## config.mk

```make
export PLATFORM = asap7
export DESIGN_NAME = poly_voice_allocator
export DESIGN_NICKNAME = d
export VERILOG_FILES = /design/src/rtl/poly_voice_allocator.sv
export SDC_FILE = /design/constraint.sdc
export NUM_CORES = 1
export LEC_CHECK = 0
export BUFFER_PORTS_ARGS = -buffer_cell BUFx2_ASAP7_75t_R
export CORE_ASPECT_RATIO = 1.25
export CORE_MARGIN = 1
export CORE_UTILIZATION = 35
export CORNER = TC
export CTS_CLUSTER_SIZE = 14
export DETAILED_ROUTE_END_ITERATION = 6
export PLACE_DENSITY = 0.67
export SYNTH_ARGS = -nofsm -noshare
export SYNTH_HDL_FRONTEND = slang
export SYNTH_SLANG_ARGS = --single-unit
```

## constraint.sdc

```tcl
# times in ps, capacitances in fF
create_clock -name clk -period 490 [get_ports clk]
set_input_delay 98 -clock clk [delete_from_list [all_inputs] [get_ports clk]]
set_output_delay 98 -clock clk [all_outputs]
set_load 5 [all_outputs]
```

## src/rtl/poly_voice_allocator.sv

```systemverilog
// Polyphonic MIDI voice allocator: decodes note events onto POLYPHONY voices with
// same-note retrigger and least-recently-allocated stealing.
module poly_voice_allocator #(
   parameter int POLYPHONY    = 8,
   parameter int VIDX_W       = 3,
   parameter int FREQ_W       = 32,
   parameter int RETRIG_GAP   = 2,
   parameter int MIDI_CHANNEL = 0
) (
   input  logic                        clk,
   input  logic                        reset,
   input  logic                        midi_byte_ready,
   input  logic [7:0]                  midi_byte0,
   input  logic [7:0]                  midi_byte1,
   input  logic [7:0]                  midi_byte2,
   input  logic                        omni,
   output logic [POLYPHONY*FREQ_W-1:0] dds_frequency_bus,
   output logic [POLYPHONY*7-1:0]      voice_velocity,
   output logic [POLYPHONY-1:0]        key_state,
   output logic                        busy,
   output logic                        dropped_event
);

   localparam int GAP_W = $clog2(RETRIG_GAP + 1);

   typedef enum logic [1:0] {IDLE, SEARCH, APPLY, GAP} state_t;
   typedef enum logic [1:0] {EV_NONE, EV_ON, EV_OFF, EV_ALL} event_t;

   state_t               state, state_n;
   event_t               ev_dec, ev_r;
   logic [6:0]           note_r, vel_r;
   logic [6:0]           voice_note [POLYPHONY];
   logic [POLYPHONY-1:0] voice_held;
   logic [VIDX_W-1:0]    age [POLYPHONY];
   logic                 match_hit, free_hit, match_hit_r, free_hit_r;
   logic [VIDX_W-1:0]    match_v, free_v, oldest_v;
   logic [VIDX_W-1:0]    match_v_r, free_v_r, oldest_v_r, target, gap_v;
   logic                 need_gap;
   logic [GAP_W-1:0]     gap_cnt;

   // Top-octave (notes 120..131) tuning words; lower octaves are right shifts.
   function automatic logic [FREQ_W-1:0] tuning_code_lookup(input logic [6:0] note);
      int          n;
      logic [31:0] base;
      n = int'(note);
      case (n % 12)
         0:       base = 32'd719160;
         1:       base = 32'd761923;
         2:       base = 32'd807229;
         3:       base = 32'd855228;
         4:       base = 32'd906083;
         5:       base = 32'd959963;
         6:       base = 32'd1017046;
         7:       base = 32'd1077524;
         8:       base = 32'd1141599;
         9:       base = 32'd1209486;
         10:      base = 32'd1281408;
         default: base = 32'd1357607;
      endcase
      return FREQ_W'(base >> (10 - n / 12));
   endfunction

   assign busy          = (state != IDLE);
   assign dropped_event = midi_byte_ready && busy;

   always_comb begin
      ev_dec = EV_NONE;
      if (omni || (midi_byte0[3:0] == 4'(MIDI_CHANNEL))) begin
         case (midi_byte0[7:4])
            4'h9:    ev_dec = (midi_byte2 != 8'd0) ? EV_ON : EV_OFF;
            4'h8:    ev_dec = EV_OFF;
            4'hB:    if (midi_byte1 == 8'd120 || midi_byte1 == 8'd123) ev_dec = EV_ALL;
            default: ev_dec = EV_NONE;
         endcase
      end
   end

   // Descending scan so the lowest matching index wins.
   always_comb begin
      match_hit = 1'b0;
      match_v   = '0;
      free_hit  = 1'b0;
      free_v    = '0;
      oldest_v  = '0;
      for (int v = POLYPHONY - 1; v >= 0; v--) begin
         if (voice_held[v] && voice_note[v] == note_r) begin
            match_hit = 1'b1;
            match_v   = VIDX_W'(v);
         end
         if (!voice_held[v]) begin
            free_hit = 1'b1;
            free_v   = VIDX_W'(v);
         end
         if (age[v] == VIDX_W'(POLYPHONY - 1)) oldest_v = VIDX_W'(v);
      end
   end

   always_comb begin
      if (match_hit_r)     target = match_v_r;
      else if (free_hit_r) target = free_v_r;
      else                 target = oldest_v_r;
      need_gap = match_hit_r || !free_hit_r || key_state[target];
   end

   always_comb begin
      state_n = state;
      case (state)
         IDLE:    if (midi_byte_ready && ev_dec != EV_NONE) state_n = SEARCH;
         SEARCH:  state_n = APPLY;
         APPLY:   state_n = (ev_r == EV_ON && need_gap) ? GAP : IDLE;
         GAP:     if (gap_cnt == GAP_W'(RETRIG_GAP - 1)) state_n = IDLE;
         default: state_n = IDLE;
      endcase
   end

   always_ff @(posedge clk) begin
      if (reset) state <= IDLE;
      else       state <= state_n;
   end

   always_ff @(posedge clk) begin
      if (reset) begin
         dds_frequency_bus <= '0;
         voice_velocity    <= '0;
         key_state         <= '0;
         voice_held        <= '0;
         ev_r              <= EV_NONE;
         note_r            <= '0;
         vel_r             <= '0;
         match_hit_r       <= 1'b0;
         free_hit_r        <= 1'b0;
         match_v_r         <= '0;
         free_v_r          <= '0;
         oldest_v_r        <= '0;
         gap_v             <= '0;
         gap_cnt           <= '0;
         for (int v = 0; v < POLYPHONY; v++) begin
            voice_note[v] <= '0;
            age[v]        <= VIDX_W'(POLYPHONY - 1 - v);
         end
      end else begin
         case (state)
            IDLE: begin
               if (midi_byte_ready && ev_dec != EV_NONE) begin
                  ev_r   <= ev_dec;
                  note_r <= midi_byte1[6:0];
                  vel_r  <= midi_byte2[6:0];
               end
            end
            SEARCH: begin
               match_hit_r <= match_hit;
               match_v_r   <= match_v;
               free_hit_r  <= free_hit;
               free_v_r    <= free_v;
               oldest_v_r  <= oldest_v;
            end
            APPLY: begin
               case (ev_r)
                  EV_ON: begin
                     dds_frequency_bus[int'(target)*FREQ_W +: FREQ_W] <= tuning_code_lookup(note_r);
                     voice_velocity[int'(target)*7 +: 7] <= vel_r;
                     voice_note[target] <= note_r;
                     voice_held[target] <= 1'b1;
                     for (int v = 0; v < POLYPHONY; v++)
                        if (age[v] < age[target]) age[v] <= age[v] + 1'b1;
                     age[target]       <= '0;
                     key_state[target] <= !need_gap;
                     gap_v             <= target;
                     gap_cnt           <= '0;
                  end
                  EV_OFF: begin
                     if (match_hit_r) begin
                        key_state[match_v_r]  <= 1'b0;
                        voice_held[match_v_r] <= 1'b0;
                     end
                  end
                  EV_ALL: begin
                     key_state  <= '0;
                     voice_held <= '0;
                  end
                  default: ;
               endcase
            end
            GAP: begin
               if (gap_cnt == GAP_W'(RETRIG_GAP - 1)) key_state[gap_v] <= 1'b1;
               else                                   gap_cnt <= gap_cnt + 1'b1;
            end
            default: ;
         endcase
      end
   end

endmodule

```

==> results.py, run 1 <==
metrics = {
    "timing": {
        "fin_crit_sh": 0.9974,
        "fmax_ghz": 2.046,
        "hold_viol_final": 0,
        "clock_skew_ps": 12.46,
        "setup_viol": 0,
        "tightest_slew_ps": 278.8,
        "slew_viol_final": 0,
        "grt_setup_unrepaired": "yes",
        "fin_crit_ps": 488.7,
        "relSlewSlack": 0.1286,
    },
    "global_route": {
        "grt_overflow": 0,
        "grt_pass1_vias": 20640,
        "grt_pass1_wl_um": 12360,
        "grt_usage": 0.1049,
        "grt_start_max_net_pins": 145,
    },
    "final_layout": {
        "syn_to_final_growth_pct": 12.23,
        "drive_gt1_frac": 0.3504,
        "final_common_cell": "DFFHQNx1",
        "final_cell_mix": "DFFHQNx1 (353), INVx1 (327), BUFx2 (263), AO21x1 (161)",
        "antenna_cells": 0,
        "fin_nets": 2599,
        "final_util": 0.3962,
        "fillCellCount": 3880,
    },
    "clock_network": {
        "clk_pin_slew_ps": 14,
        "cts_made_buffers": 29,
        "cts_max_path_buffers": 3,
        "htreeDepth": 1,
        "clk_latency_ps": 105,
        "clockRootBuffer": "BUFx8",
        "tritoncts_num_sinks": 354,
        "cts_tree": "built",
    },
    "synthesis": {
        "synth.avg_cell_area_um2": 0.1243,
        "ys_seq_area_frac": 0.3585,
        "ys_types": 53,
        "synth.area.top_cells": "DFFHQNx1 (36%), BUFx2 (6.2%), OA211x2 (6.0%), AO21x1 (5.0%), INVx1 (5.0%)",
        "ys_ff_latch": 354,
        "synth_top_area_frac": 0.3585,
        "synth_warnings": 1,
        "synth.largest_area_cell": "DFFHQNx1",
        "netlist_instances": 2316,
        "synth_area_um2": 287.9,
    },
    "drt": {
        "antenna_left": 0,
        "vias": 23440,
        "wl_per_cell_um": 3.022,
        "finalWirelength_um": 8665,
        "drt_iter0_drc": 657,
        "drc": 0,
        "vias_per_cell": 8.177,
        "dr.pass1.iters": 4,
    },
    "placed_design": {
        "globalplace.congestion": 0.6317,
        "io_buffer_count": 261,
        "place_hpwl_um": 6469,
    },
    "floorplanning": {
        "placement_rows": 118,
        "die_x_um": 27.65,
        "initial_core_util": 0.3531,
        "ios": 350,
        "design.die.area_um2": 942.0,
        "core_area_um2": 815.5,
        "die_h_um": 34.07,
    },
    "run": {
        "maxCapViolCount": 0,
    },
    "power": {
        "p_total_w": 0.001860,
        "p_per_area_mw_per_mm2": 5757,
        "p_leak_nw": 345.3,
        "peakVddDrop_mv": 3.640,
    },
    "setup_path": {
        "critPathArrivalTime_ps": 564,
        "critPathSlowestCell": "DFFHQNx1",
        "critPathBufInv": 5,
        "cp_common_cell": "BUFx3",
        "cp_slowest_stage_delay_ps": 63,
        "critical_path.top_delay_family": "buffers and inverters",
        "path_max_fanout": 15,
        "cp.required_ps": 565,
        "critPathCaptureType": "flop",
        "cp-start-kind": "flop",
        "cp_cell_sequence": "BUFx3, INVx6, OA211x2, AOI211x1, BUFx3, NAND2x2, BUFx6f, NAND2x1, OA222x2, AND3x1, NOR2x1, OR3x1, BUFx3, OAI22x1",
        "path_class": "reg2reg",
    },
    "status": {
        "status": "complete, no violations",
    },
    "min_path": {
        "min_path_type": "in2reg",
    },
}
## per-layer routing
| metal | wire length, um | share of wire | GRT usage |
|---|---|---|---|
| M6 | 3 | 0.00035 | 0 |
| M4 | 967 | 0.11 | 0.02690 |
| M5 | 460 | 0.053 | 0.03630 |
| M2 | 2699 | 0.31 | 0.2093 |
| M7 | 6 | 0.00069 | 0 |
| M3 | 4528 | 0.52 | 0.2343 |
## kinds of logic after synthesis
kind of cell,Yosys count,share of synthesized area
flip-flops,354,0.3585
AO/OA/AOI/OAI,728,0.3002
XOR/XNOR,62,0.03464
AND/OR/NAND/NOR,547,0.1732
buffers and inverters,611,0.1273
adder cells (fa/ha/maj),13,0.005925
other,1,0.0001519
## sequential cells by signal, summed over array words and instances (netlist names), 2 cells and up
signal / flops
dds_frequency_bus: 168
state: 2
voice_velocity: 56
voice_note: 56
ev_r: 2
free_v_r: 3
age: 24
voice_held: 8
note_r: 7
vel_r: 7
gap_cnt: 2
oldest_v_r: 3
match_v_r: 3
key_state: 8
gap_v: 3
## repair_timing
item,4_1_cts,5_1_grt
pin swaps,1,10
cloned,0,3
resized for setup,2,10
endpoints found under the hold margin,0,0
hold buffers,0,0
endpoints found under the setup margin,58,87
setup buffers,2,32
## power by group
part	switching, W	internal (W)
registers	0.00000475	0.000866
logic	0.000167	0.000105
clock network	0.000327	0.000390
## synth_stat cells, drive strengths merged
cell type	number
AO21	165
XOR2	46
AND3	78
OAI22	59
AO211	6
AO222	1
OA21	59
XNOR2	16
AO221	29
OAI21	24
AND2	89
OA211	148
AND5	5
AOI221	2
AOI22	12
DFFHQN	354
NAND3	2
INV	333
OR2	36
AO22	11
AOI211	24
NAND2	150
OR3	65
OR5	10
TIELO	1
AND4	24
NOR2	46
OA31	5
AO32	119
AO33	2
BUF	278
OA22	2
AOI21	47
OA33	3
AO31	8
MAJ	13
OA222	2
OR4	42
## worst paths after layout
path / startpoint / end / slack (ps) / depth (start not counted)
max: note_r[4] / dds_frequency_bus[196] / 1 / 14
min: midi_byte2[2] / vel_r[2] / 31 / 2
max reg2reg: note_r[4] / dds_frequency_bus[196] / 1 / 14
min reg2reg: dds_frequency_bus[32] / dds_frequency_bus[32] / 52 / 1
## layout make-up
class | count | area, um^2 | share of cell area
clock inverter | 2 | 0.5832 | 0.001805
sequential | 354 | 103.2 | 0.3195
clock buffer | 29 | 8.865 | 0.02743
tie | 88 | 3.849 | 0.01191
inverter | 333 | 14.77 | 0.04571
multi-input combinational | 1350 | 148.2 | 0.4586
timing repair buffer | 415 | 34.99 | 0.1083
tap | 296 | 8.631 | 0.02671
## through the flow
| stage | std cells | hold slack (ps) | setup slack, ps | TNS [ps] | cell area (um^2) |
|---|---|---|---|---|---|
| CTS | 2832 | 25.42 | 0.7832 | 0 | 319.4 |
| global route | 2867 | 25.63 | -5.478 | -7.493 | 323.1 |
| floorplan | 2403 | 50.47 | 55.05 | 0 | 291.7 |
| detailed placement | 2799 | 52.09 | -1.245 | -1.441 | 309.8 |
| global placement | 2799 | 52.24 | 4.658 | 0 | 309.8 |
| finish | 2867 | 31.41 | 1.269 | 0 | 323.1 |
Power figures use the tool's default switching activity.
==> run 2: changes to the inputs <==
--- a/config.mk
+++ b/config.mk
@@ -6,7 +6,7 @@
 export NUM_CORES = 1
 export LEC_CHECK = 0
 export BUFFER_PORTS_ARGS = -buffer_cell BUFx2_ASAP7_75t_R
-export CORE_ASPECT_RATIO = 1.25
+export CORE_ASPECT_RATIO = 1.5
 export CORE_MARGIN = 1
 export CORE_UTILIZATION = 35
 export CORNER = TC
==> run 2 against run 1 <==
The flow now finishes with violations (slew limit, setup timing). First-iteration DRC count up 1.8%. Clock power down 2%. Routed wire length up 0.62%. Critical path type unchanged. Largest cell class unchanged.
==> results.py, run 2 (synthesis results as in run 1) <==
metrics = {
    "power": {
        "peakVddDrop_mv": 3.652,
        "comb_power_share": 0.140,
        "power.switching_w": 0.0004838,
        "swShare": 0.2642,
        "seqPwrFrac": 0.476,
        "p_leak_nw": 334.4,
        "p_int_w": 0.001347,
        "clock_power_share": 0.384,
        "p_per_area_mw_per_mm2": 5779,
        "p_total_w": 0.001831,
    },
    "drt": {
        "drc": 0,
        "vias": 23190,
        "m3_length_um": 4565,
        "drt_iter0_drc": 669,
        "m4_length_um": 905,
        "dr.pass1.iters": 4,
        "wl_per_cell_um": 3.134,
        "finalWirelength_um": 8719,
        "vias_per_cell": 8.336,
        "drt-m2-wl_um": 2737,
        "antenna_left": 0,
    },
    "timing": {
        "clock_skew_ps": 11.50,
        "fin_crit_sh": 1.008,
        "slew_viol_final": 102,
        "setup_viol": 3,
        "setup_tns_ps": -5.810,
        "tightest_slew_ps": 366.9,
        "hold_viol_final": 0,
        "fin_crit_ps": 494.1,
        "grt_setup_unrepaired": "yes",
        "finalWorstSetupSlack_ps": -4.104,
        "fmax_ghz": 2.024,
        "relSlewSlack": -0.1464,
    },
    "setup_path": {
        "path_class": "reg2reg",
        "cp_slowest_stage_delay_ps": 53,
        "path_depth": 11,
        "cp_cell_sequence": "BUFx10, INVx6, OR3x2, AO21x1, AND3x4, AND2x2, AO32x1, OR4x1, OA211x2, OA31x2, OAI22x1",
        "critPathArrivalTime_ps": 569,
        "r2r.worst_path.cells": 11,
        "r2r_start": "note_r[3]",
        "critPathSlowestCell": "DFFHQNx1",
        "critPathBufInv": 2,
        "cp.required_ps": 565,
        "startpoint": "note_r[3]",
        "cp-start-kind": "flop",
        "reg2reg_slack_ps": -4,
        "reg2reg_to": "dds_frequency_bus[194]",
        "critical_path.top_delay_family": "compound AO/OA/AOI/OAI gates",
        "path_max_fanout": 21,
        "critPathCaptureType": "flop",
    },
    "clock_network": {
        "cts_max_path_buffers": 3,
        "clk_latency_ps": 102,
        "cts_hold_buf": 0,
        "tritoncts_num_sinks": 354,
        "clk_pin_slew_ps": 15,
        "clockRootBuffer": "BUFx8",
        "cts_tree": "built",
        "cts_made_buffers": 29,
        "htreeDepth": 1,
    },
    "min_path": {
        "min_path_type": "in2reg",
        "worstHoldPathCells": 2,
        "hold_path_end": "vel_r[0]",
        "hp-start": "midi_byte2[0]",
    },
    "global_route": {
        "grt_usage": 0.1063,
        "grt_start_max_net_pins": 156,
        "grt_pass1_vias": 21030,
        "grt_pass1_wl_um": 12590,
        "grt_overflow": 0,
    },
    "floorplanning": {
        "design.die.area_um2": 943.6,
        "die_h_um": 37.13,
        "core_area_um2": 814.4,
        "die_x_um": 25.42,
        "ios": 350,
        "placement_rows": 129,
        "initial_core_util": 0.3535,
    },
    "placed_design": {
        "io_buffer_count": 261,
        "place_inst": 2738,
        "place_hpwl_um": 6501,
        "globalplace.congestion": 0.6384,
    },
    "run": {
        "maxCapViolCount": 0,
    },
    "final_layout": {
        "fin_nets": 2552,
        "antenna_cells": 0,
        "final_cell_mix": "DFFHQNx1 (353), INVx1 (327), BUFx2 (261), AO21x1 (162)",
        "largest_reg_flops": 168,
        "fin_cells": 2782,
        "regMostFlops": "dds_frequency_bus",
        "final_common_cell": "DFFHQNx1",
        "drive_gt1_frac": 0.3380,
        "syn_to_final_growth_pct": 10.05,
        "largestRegisters": "dds_frequency_bus (168), voice_note (56), voice_velocity (56)",
    },
    "status": {
        "violations": "slew limit, setup timing",
        "status": "finished, violations left",
    },
}
-- run 2: worst max-delay path by stage --
stage	end	slack, ps
after floorplan	dds_frequency_bus[199]	55
after global placement	dds_frequency_bus[230]	-2
after detailed placement	dds_frequency_bus[230]	2
after CTS	dds_frequency_bus[194]	1
after global routing	dds_frequency_bus[194]	-8
final	dds_frequency_bus[194]	-4
-- run 2: area by class of cell --
type,count,area (um^2)
clock inverter,2,0.2916
multi-input combinational,1350,148.1
tie,88,3.849
timing repair buffer,368,30.14
sequential,354,103.2
clock buffer,29,8.865
tap,258,7.523
inverter,333,14.80
fill,3899,497.5
-- run 2: worst reg2reg max path, stage by stage, from the launching register on --
cell,delay (ps)
DFFHQNx1,53
BUFx10,30
INVx6,32
OR3x2,49
AO21x1,35
AND3x4,44
AND2x2,37
AO32x1,35
OR4x1,45
OA211x2,36
OA31x2,45
OAI22x1,27
-- run 2: timing repair --
item                                   4_1_cts  5_1_grt
setup buffers                                5        8
pin swaps                                    2        5
gates resized for setup                      2       12
endpoints found under the hold margin        0        0
setup endpoints to repair                   38       69
-- run 2: routing by layer --
metal,GRT usage,vias to the layer above,share of wire
M1,-,8321,-
M2,0.2100,12590,0.31
M3,0.2388,1883,0.52
M4,0.02492,390,0.10
M5,0.03947,8,0.058
M6,0,2,0.00080
M7,0,-,0
-- run 2: power groups by stage --
stage	registers, W	clock network, W	logic (W)
after floorplan	0.000894	0	0.000223
final	0.000871	0.000703	0.000256
after global routing	0.000870	0.000733	0.000263
after CTS	0.000872	0.000708	0.000248
after global placement	0.000896	0	0.000244
after detailed placement	0.000896	0	0.000245
-- run 2: stage by stage --
step                hold WS, ps  utilization  setup WS, ps  instance area [um^2]
floorplan                 50.47            -         55.05                 291.7
finish                    30.76       0.3891        -4.104                 316.9
global route              25.02       0.3891        -7.841                 316.9
global placement          52.80       0.3753        -2.189                 305.7
detailed placement        52.59       0.3753         2.120                 305.7
CTS                       24.94       0.3873         1.213                 315.5
==> run 3: changes to the inputs <==
--- a/config.mk
+++ b/config.mk
@@ -13,6 +13,7 @@
 export CTS_CLUSTER_SIZE = 14
 export DETAILED_ROUTE_END_ITERATION = 6
 export PLACE_DENSITY = 0.67
+export SKIP_LAST_GASP = 1
 export SYNTH_ARGS = -nofsm -noshare
 export SYNTH_HDL_FRONTEND = slang
 export SYNTH_SLANG_ARGS = --single-unit
==> run 3 against run 2 <==
The flow still finishes with violations (slew limit, setup timing). Non-clock buffer count unchanged. Utilization unchanged. Largest cell class unchanged. Global-route usage unchanged. Clock skew down 0.051 ps. Cell area unchanged. Critical endpoint unchanged. Clock power about the same. Largest power group unchanged.
==> results.py, run 3 (synthesis results as in run 1) <==
metrics = {
    "setup_path": {
        "critPathArrivalTime_ps": 569,
        "cp.required_ps": 565,
        "path_max_fanout": 21,
        "startpoint": "note_r[3]",
        "critPathCaptureType": "flop",
        "r2r_start": "note_r[3]",
        "cp-start-kind": "flop",
        "path_class": "reg2reg",
    },
    "clock_network": {
        "clk_pin_slew_ps": 15,
        "cts_max_path_buffers": 3,
        "cts_tree": "built",
        "clk_latency_ps": 102,
        "tritoncts_num_sinks": 354,
        "cts_made_buffers": 29,
        "htreeDepth": 1,
        "cts_hold_buf": 0,
        "clockRootBuffer": "BUFx8",
    },
    "power": {
        "p_per_area_mw_per_mm2": 5780,
        "peakVddDrop_mv": 3.656,
        "p_leak_nw": 334.4,
    },
    "floorplanning": {
        "die_h_um": 37.13,
        "ios": 350,
        "core_area_um2": 814.4,
        "design.die.area_um2": 943.6,
        "placement_rows": 129,
        "die_x_um": 25.42,
        "initial_core_util": 0.3535,
    },
    "final_layout": {
        "final_common_cell": "DFFHQNx1",
        "final_cell_mix": "DFFHQNx1 (353), INVx1 (327), BUFx2 (261), AO21x1 (162)",
        "fin_cells": 2782,
        "fin_nets": 2552,
        "final_util": 0.3891,
        "regMostFlops": "dds_frequency_bus",
        "fillCellCount": 3899,
        "largestRegisters": "dds_frequency_bus (168), voice_note (56), voice_velocity (56)",
        "largest_reg_flops": 168,
        "syn_to_final_growth_pct": 10.05,
        "drive_gt1_frac": 0.3380,
        "antenna_cells": 0,
    },
    "status": {
        "violations": "slew limit, setup timing",
        "status": "finished, violations left",
    },
    "drt": {
        "dr.pass1.iters": 5,
        "drt-m2-wl_um": 2724,
        "vias_per_cell": 8.330,
        "wl_per_cell_um": 3.133,
        "antenna_left": 0,
        "m3_length_um": 4559,
        "finalWirelength_um": 8717,
        "top_layer": "M6",
        "drc": 0,
        "drt_iter0_drc": 662,
        "vias": 23180,
        "m4_length_um": 913,
    },
    "global_route": {
        "grt_overflow": 0,
        "grt_pass1_vias": 21030,
        "grt_pass1_wl_um": 12590,
        "grt_start_max_net_pins": 156,
        "grt_usage": 0.1063,
    },
    "placed_design": {
        "place_inst": 2738,
        "io_buffer_count": 261,
        "dp_slack_ps": 2.120,
        "globalplace.congestion": 0.6384,
        "place_hpwl_um": 6501,
    },
    "timing": {
        "slew_viol_final": 102,
        "relSlewSlack": -0.1703,
        "fin_crit_sh": 1.008,
        "tightest_slew_ps": 374.5,
        "setup_viol": 3,
        "finalWorstSetupSlack_ps": -3.730,
        "fmax_ghz": 2.025,
        "fin_crit_ps": 493.7,
        "hold_viol_final": 0,
        "clock_skew_ps": 11.45,
        "grt_setup_unrepaired": "yes",
    },
    "min_path": {
        "min_path_type": "in2reg",
        "hp-start": "midi_byte2[0]",
    },
    "run": {
        "maxCapViolCount": 0,
    },
}
## run 3: layout make-up
class	instances	area (um^2)	area share
multi-input cells	1350	148.1	0.4676
flip-flops and latches	354	103.2	0.3258
repair buffers	368	30.14	0.09511
inverters	333	14.80	0.04671
clock buffers	29	8.865	0.02798
well taps	258	7.523	0.02374
tie cells	88	3.849	0.01215
clock inverters	2	0.2916	0.0009203
## run 3: layer usage
layer,global-route usage,vias up
M2,0.2100,12570
M3,0.2388,1872
M1,-,8321
M6,0,0
M7,0,-
M4,0.02492,409
M5,0.03947,4
## run 3: timing repair
item                       4_1_cts  5_1_grt
gates resized for setup          2       12
pin swaps                        2        4
setup buffers                    5        8
setup endpoints to repair       38       69
cloned                           0        0
## run 3: power breakdown
group / leakage (nW) / switching, W / internal [W]
Combinational: 243 / 0.000163 / 0.0000932
Sequential: 77.4 / 0.00000483 / 0.000867
Clock: 14.4 / 0.000316 / 0.000387
## run 3: worst paths after layout
| kind | depth (start not counted) | slack [ps] | endpoint |
|---|---|---|---|
| hold / removal | 2 | 31 | vel_r[0] |
| setup reg to reg | 11 | -4 | dds_frequency_bus[194] |
| hold reg to reg | 1 | 52 | dds_frequency_bus[32] |
| setup / recovery | 11 | -4 | dds_frequency_bus[194] |
## run 3: worst max-delay path, cell delays in order (launching register included)
cell	delay (ps)
DFFHQNx1	53
BUFx10	30
INVx6	21
OR3x2	47
AO21x1	35
AND3x4	44
AND2x2	35
AO32x1	35
OR4x1	45
OA211x2	35
OA31x2	44
OAI22x1	25
## run 3: through the flow
stage	area (um^2)	total power, W	setup TNS [ps]	hold WS (ps)
final	316.9	0.001831	-6.536	30.83
after global routing	316.9	0.001866	-96.20	25.02
after CTS	315.5	0.001828	0	24.94
after detailed placement	305.7	0.001141	0	52.59
after global placement	305.7	0.001140	-4.574	52.80
after floorplan	291.7	0.001117	0	50.47
